[src/rtl/range_sig_decoder.sv]
// Purpose: folds per-nibble {eqU, ltU, eqL, gtL} flags into one registered range verdict per key.
// Latency: the result is registered on the edge that accepts the key's ending beat and is visible the next cycle.
// Backpressure: a held, unconsumed result drops in_ready and freezes the FSM; there is no overwrite.
module range_sig_decoder #(
  parameter int MAX_NIBBLES = 8
) (
  input  logic       clk,
  input  logic       rst,
  input  logic       in_valid,
  output logic       in_ready,
  input  logic [3:0] in_flags,
  input  logic       in_last,
  output logic       out_valid,
  input  logic       out_ready,
  output logic       out_match,
  output logic [2:0] out_sig,
  output logic [3:0] out_len,
  output logic       out_err
);

  // State codes double as the signature codes reported on out_sig.
  localparam logic [2:0] S_IN   = 3'b111;
  localparam logic [2:0] S_UB   = 3'b100;
  localparam logic [2:0] S_LB   = 3'b001;
  localparam logic [2:0] S_BOTH = 3'b010;
  localparam logic [2:0] S_OUT  = 3'b000;

  // The beat that lands at this count is the last one a key may have.
  localparam logic [3:0] LAST_CNT = 4'(MAX_NIBBLES - 1);

  logic [2:0] state;
  logic [2:0] state_nxt;
  logic [2:0] beat_state;
  logic [3:0] cnt;
  logic       err;
  logic       accept;
  logic       illegal;
  logic       overrun;
  logic       key_end;
  logic       err_key;

  logic eq_u, lt_u, eq_l, gt_l;
  assign eq_u = in_flags[3];
  assign lt_u = in_flags[2];
  assign eq_l = in_flags[1];
  assign gt_l = in_flags[0];

  // State register: the FSM only moves on accepted beats, so it freezes while a result is held.
  always_ff @(posedge clk) begin
    if (!rst) begin
      state <= S_BOTH;
    end else begin
      state <= state_nxt;
    end
  end

  // Next-state logic: prefix relation after this beat, then return to BOTH once the key ends.
  always_comb begin
    illegal    = (eq_u & lt_u) | (eq_l & gt_l);
    beat_state = S_OUT;
    case (state)
      S_BOTH: begin
        if (lt_u & gt_l)      beat_state = S_IN;
        else if (eq_u & eq_l) beat_state = S_BOTH;
        else if (eq_u & gt_l) beat_state = S_UB;
        else if (eq_l & lt_u) beat_state = S_LB;
        else                  beat_state = S_OUT;
      end
      S_UB: begin
        if (lt_u)      beat_state = S_IN;
        else if (eq_u) beat_state = S_UB;
        else           beat_state = S_OUT;
      end
      S_LB: begin
        if (gt_l)      beat_state = S_IN;
        else if (eq_l) beat_state = S_LB;
        else           beat_state = S_OUT;
      end
      S_IN:    beat_state = S_IN;
      default: beat_state = S_OUT;
    endcase
    // Contradictory flags mean the upstream comparison cannot be trusted.
    if (illegal) beat_state = S_OUT;

    overrun = accept & ~in_last & (cnt == LAST_CNT);
    key_end = accept & (in_last | (cnt == LAST_CNT));
    err_key = err | illegal | overrun;

    state_nxt = state;
    if (key_end)     state_nxt = S_BOTH;
    else if (accept) state_nxt = beat_state;
  end

  // Handshake outputs: a new key may start on the cycle a held result drains.
  always_comb begin
    in_ready = ~out_valid | out_ready;
    accept   = in_valid & in_ready;
  end

  // Per-key beat counter and sticky error, cleared at every key boundary.
  always_ff @(posedge clk) begin
    if (!rst) begin
      cnt <= 4'd0;
      err <= 1'b0;
    end else if (key_end) begin
      cnt <= 4'd0;
      err <= 1'b0;
    end else if (accept) begin
      cnt <= cnt + 4'd1;
      err <= err | illegal;
    end
  end

  // Result register: loads on key end (even while draining the previous one), else clears on consume.
  always_ff @(posedge clk) begin
    if (!rst) begin
      out_valid <= 1'b0;
      out_match <= 1'b0;
      out_sig   <= S_OUT;
      out_len   <= 4'd0;
      out_err   <= 1'b0;
    end else if (key_end) begin
      out_valid <= 1'b1;
      out_match <= (beat_state != S_OUT) & ~err_key;
      out_sig   <= beat_state;
      out_len   <= cnt + 4'd1;
      out_err   <= err_key;
    end else if (out_ready) begin
      out_valid <= 1'b0;
    end
  end

endmodule

[config.mk]
export PLATFORM = ihp-sg13g2
export DESIGN_NAME = range_sig_decoder
export DESIGN_NICKNAME = d
export VERILOG_FILES = /design/src/rtl/range_sig_decoder.sv
export SDC_FILE = /design/constraint.sdc
export NUM_CORES = 1
export LEC_CHECK = 0
export BUFFER_PORTS_ARGS = -buffer_cell sg13g2_buf_4
export CORE_AREA = 25 25 88 91
export DETAILED_ROUTE_END_ITERATION = 16
export DIE_AREA = 0 0 113 116
export HOLD_SLACK_MARGIN = 0.05
export PLACE_DENSITY = 0.68
export SLEW_MARGIN = 20
export SYNTH_ARGS = -nofsm -noshare
export SYNTH_HDL_FRONTEND = slang
export SYNTH_SLANG_ARGS = --single-unit
[constraint.sdc]
create_clock -name clk -period 1.3 [get_ports clk]
set_clock_uncertainty 0.15 [all_clocks]
set_input_delay 0.065 -clock clk [delete_from_list [all_inputs] [get_ports clk]]
set_output_delay 0.065 -clock clk [all_outputs]
set_load 0.1 [all_outputs]
; ---- After elaboration in Yosys (flattened, before gate mapping)
; Index checks and enable logic that the tools add are counted.
[word_totals]
reg_bits = 18
in_bits = 9
out_inout_bits = 11
word_cells = 49
[classes]
addsub = 1
eq_ne = 5
mux = 12
n_bitwise = 20
reduce_logical = 3
[op_table]
columns = op, n
row1 = $mux 3, 7
row2 = $pmux 3 s4, 1
row3 = $and 1x1->1, 11
row4 = $eq 3x3->1 const B, 2
row5 = $or 1x1->1, 5
row6 = $add 4x1->4 const B, 1
row7 = $eq 4x3->1 const B, 1
row8 = $mux 1, 4
row9 = $not 1->1, 4
row10 = $eq 3x1->1 const B, 1
row11 = $eq 3x2->1 const B, 1
row12 = $reduce_bool 3->1, 1
row13 = $reduce_bool 2->1, 1
row14 = $reduce_or 2->1, 1

; ---- Longest topological paths before layout
[depth]
ltp_word = 9
depth_mapped = 7

; ---- Least setup slack after synthesis
; Ideal clock, no wire load.
[synth_path]
path_type = register to register
from = reg out_valid
to = reg out_len[2]
setup_time_ns = 0.123
arrival_time_ns = 1.587
required_time_ns = 1.027
path_slack_ns = -0.561
path_stages_with_launch = 8
n_path_buf = 2
cell_sequence = dfrbpq_1 -> nand2b_2 -> and2_1 -> buf_4 -> o21ai_1 -> buf_8 -> nor2b_1 -> nor3_2
[synth_via]
elab_chain_cells = 4
[synth_rtl]
columns = element, line
row1 = "start, declared", 13  ; output logic out_valid,
row2 = "start signal, assigned", 117  ; out_valid <= 1'b0;
row3 = "start signal, assigned", 123  ; out_valid <= 1'b1;
row4 = "start signal, assigned", 129  ; out_valid <= 1'b0;
row5 = $not 1->1, 96  ; in_ready = ~out_valid | out_ready;
row6 = $or 1x1->1, 96
row7 = net in_ready, 10  ; output logic in_ready,
row8 = $and 1x1->1, 97  ; accept = in_valid & in_ready;
row9 = $and 1x1->1, 86  ; key_end = accept & (in_last | (cnt == LAST_CNT));
row10 = "end signal, assigned", 126  ; out_len <= cnt + 4'd1;
row11 = "end, declared", 17  ; output logic [3:0] out_len,
; The timed path passes the listed nets, and every way through them passes these cells.
; A chain may end at the register's enable or synchronous reset.

; ---- Worst setup path in the final report
[layout_path]
from = reg cnt[2]
to = reg out_sig[0]
[layout_via]
elab_chain_cells = 3
[layout_rtl]
columns = element, line
row1 = "start, declared", 34  ; logic [3:0] cnt;
row2 = "start signal, assigned", 109  ; cnt <= cnt + 4'd1;
row3 = $eq 4x3->1, 86
row4 = $or 1x1->1, 86
row5 = $and 1x1->1, 86
row6 = "end signal, assigned", 125  ; out_sig <= beat_state;
row7 = "end, declared", 16  ; output logic [2:0] out_sig,
; No other way between the ends.

==> flow_summary.ini <==
[finish]
drive_gt1_share_pct = 20.2
antenna_cells = 0
areaGrowthSynthToFinish_pct = 33.4
fill_cells = 225
nets = 177

[worst_setup_path]
crit_type = reg2reg
path_depth = 6
worstReg2RegStart = cnt[2]$_SDFFE_PP0P_
arrival_ps = 1130
crit_top_cell = o21ai_1
start_kind = flip-flop
critPathRequiredTime_ps = 1210
r2r_cells = 6
crit_start = cnt[2]$_SDFFE_PP0P_
slowest_delay_ps = 210
setup.worst_path.end_class = flip-flop
crit_fanout = 5
path_cells = nand3_1 -> nor2_2 -> o21ai_1 -> buf_1 -> or3_1 -> o21ai_1
cpLargestDelayFamily = simple AND/OR/NAND/NOR gates
critPathBufInv = 1
slowest_stage = dfrbpq_2

[sta]
final_max_slew_viol_count = 0
final_hold_viol_count = 0
timing.fmax_ghz = 0.815
worst_pin_slew_ps = 258
slew_headroom_pct = 89.7
rsz0062_at_grt = false
fin_ws_ps = 73.7
period_minus_slack_ps = 1230
finalSetupViolations = 0
period_share_pct = 94.3
drv_fanout = 0

[global_route]
grt.overflow.total = 0
grt_start_max_net_pins = 9
grt_pass1_wl_um = 5260
grt_pass1_vias = 879
track_usage_pct = 3.72
antenna_found_initial = 0

[logic_synthesis]
syn_avg_cell_area_um2 = 16.1
synth-seq-cells = 18
synth_area_mm2 = 0.00177
synth_area_leader_cell = dfrbpq_1
yosysSeqAreaShare_pct = 49.9
synthTopCellsByArea = dfrbpq_1 50%, o21ai_1 5.6%, nand2_1 4.5%
synth_cells = 110
synth_cell_types = 28
yosys_warnings = 1
yosysTopAreaCellShare_pct = 49.9

[power]
seqPwrFrac_pct = 66.4
intPower_uw = 926
power.leakage_uw = 0.116
ir_worst_vdd_v = 0.00417
power_uw = 1180
power_density_mw_per_mm2 = 501
comb_power_share_pct = 16.1
p_clk_share_pct = 17.5
swShare_pct = 21.5
p_switching_uw = 254

[drt]
num_vias = 875
metal4_length_um = 58
vias_per_cell = 5.21
routedWlPerCell_um = 19.8
drt-pass1-iter-count = 4
first_iter_violations = 44
postRouteAntennaNets = 0
routed_wl_um = 3330
drt-metal2-wl_um = 2010
drc = 0
dr_wl_metal3_um = 1260

[clock_network]
cts.htree.levels = 2
clk_latency_ps = 200
clk_pin_slew_ps = 60
cts_tree = done
cts_sinks = 18
root_buffer = buf_2
cts_buffers = 5
clockBufferDepth = 2

[outcome]
status = completed

[placement]
dpl.hpwl_um = 2540
io_buffer_count = 19
routabilityCongestion = 0.490
pre_cts_ws_ps = 42.0

[die]
io_pins = 20
fp.dieArea_mm2 = 0.0131
die_h_um = 116
die_w_um = 113
start_util_pct = 44.1
rows = 17
taps = 0
core_area_mm2 = 0.00401

[hold_path]
whs_path_depth = 4
min_from = in_valid
hold_class = in2reg

[job]
max_cap_viol_count = 0
-- placed cells by master, fill, tap and decap left out, drive strengths merged, types with 4 or more instances in the layout --
cell and n:
dlygate4sd3 4, tiehi 18, a21oi 7, nand3 6
nand2 12, nor2 11, nand2b 7, inv 6
buf 37, nor2b 8, dfrbpq 18, o21ai 11
-- metrics by stage --
step / std cells / util (%) / cell area (um^2) / setup TNS [ps] / hold WS (ps)
global placement: 150 / 54.3 / 2180 / 0 / 96.8
CTS: 161 / 57.3 / 2300 / 0 / 76.0
floorplan: 127 / - / 1910 / -4420 / 2.07
detailed placement: 150 / 54.3 / 2180 / 0 / 108
global route: 168 / 58.8 / 2360 / 0 / 99.2
finish: 168 / 58.8 / 2360 / 0 / 90.0
-- power groups by stage --
stage | sequential, uW | clock [uW] | combinational [uW]
after global placement | 796 | 0 | 176
final | 784 | 207 | 190
after CTS | 784 | 213 | 186
after global routing | 784 | 239 | 207
after floorplan | 842 | 0 | 82.1
after detailed placement | 796 | 0 | 179
-- synth_stat cells --
master,instances
dfrbpq_1,18
nand2_1,11
nor2_1,11
o21ai_1,11
nor2b_1,8
a21oi_1,7
nand2b_1,6
nand3_1,6
inv_1,4
a221oi_1,3
xor2_1,3
a22oi_1,2
and2_1,2
or2_1,2
or3_1,2
xnor2_1,2
a21o_1,1
and3_1,1
buf_4,1
buf_8,1
nand2_2,1
nand2b_2,1
nand3b_1,1
nor3_1,1
nor3_2,1
or2_2,1
or3_2,1
tiehi,1
-- flip-flops by register name, indices dropped and copies added, names as in the netlist --
signal / flops
out_sig: 3
out_len: 4
err: 1
out_match: 1
state: 3
cnt: 4
out_err: 1
out_valid: 1
-- worst register-to-register path: stages (launching register included) --
cell and delay, ps:
dfrbpq_2 210, nand3_1 150, nor2_2 90, o21ai_1 130
buf_1 100, or3_1 160, o21ai_1 100
-- timing repair --
action	4_1_cts	5_1_grt
hold buffers	4	0
hold endpoints to repair	18	0
setup buffers	0	7
setup endpoints to repair	0	14
resized for setup	0	3
-- path summary, 6_finish.rpt --
kind	endpoint	slack (ps)
worst max-delay path	out_sig[0]$_SDFFE_PN0P_	70
worst min-delay path	cnt[3]$_SDFFE_PP0P_	90
worst max register to register	out_sig[0]$_SDFFE_PN0P_	70
worst min register to register	out_match$_SDFFE_PN0P_	150
-- layer usage --
layer / track usage, % / part of all wire (%) / up-vias
Metal3: 5.24 / 38 / 12
Metal2: 10.1 / 60 / 376
Metal5: 0 / 0 / -
Metal4: 0 / 1.7 / 0
Metal1: - / - / 487
-- cell type report --
cell class / count / area, um^2 / share of cell area, %
flip-flops and latches: 18 / 887 / 37.6
multi-input cells: 85 / 826 / 35.0
repair buffers: 36 / 435 / 18.5
tie cells: 18 / 131 / 5.54
clock buffers: 5 / 45.4 / 1.92
inverters: 4 / 21.8 / 0.924
clock inverters: 2 / 10.9 / 0.462
-- cells by family (layout without fill, tap and decap cells) --
group | count (synthesis) | in the layout | synth area share [%]
AOI/OAI and AO/OA | 24 | 24 | 13.7
xor gates and xnor gates | 5 | 5 | 4.11
buffers and inverters | 6 | 47 | 3.39
DFF | 18 | 18 | 49.9
other | 1 | 18 | 0.411
and+or+nand+nor | 56 | 56 | 28.5
No activity file was read; power rests on OpenSTA's default activity.
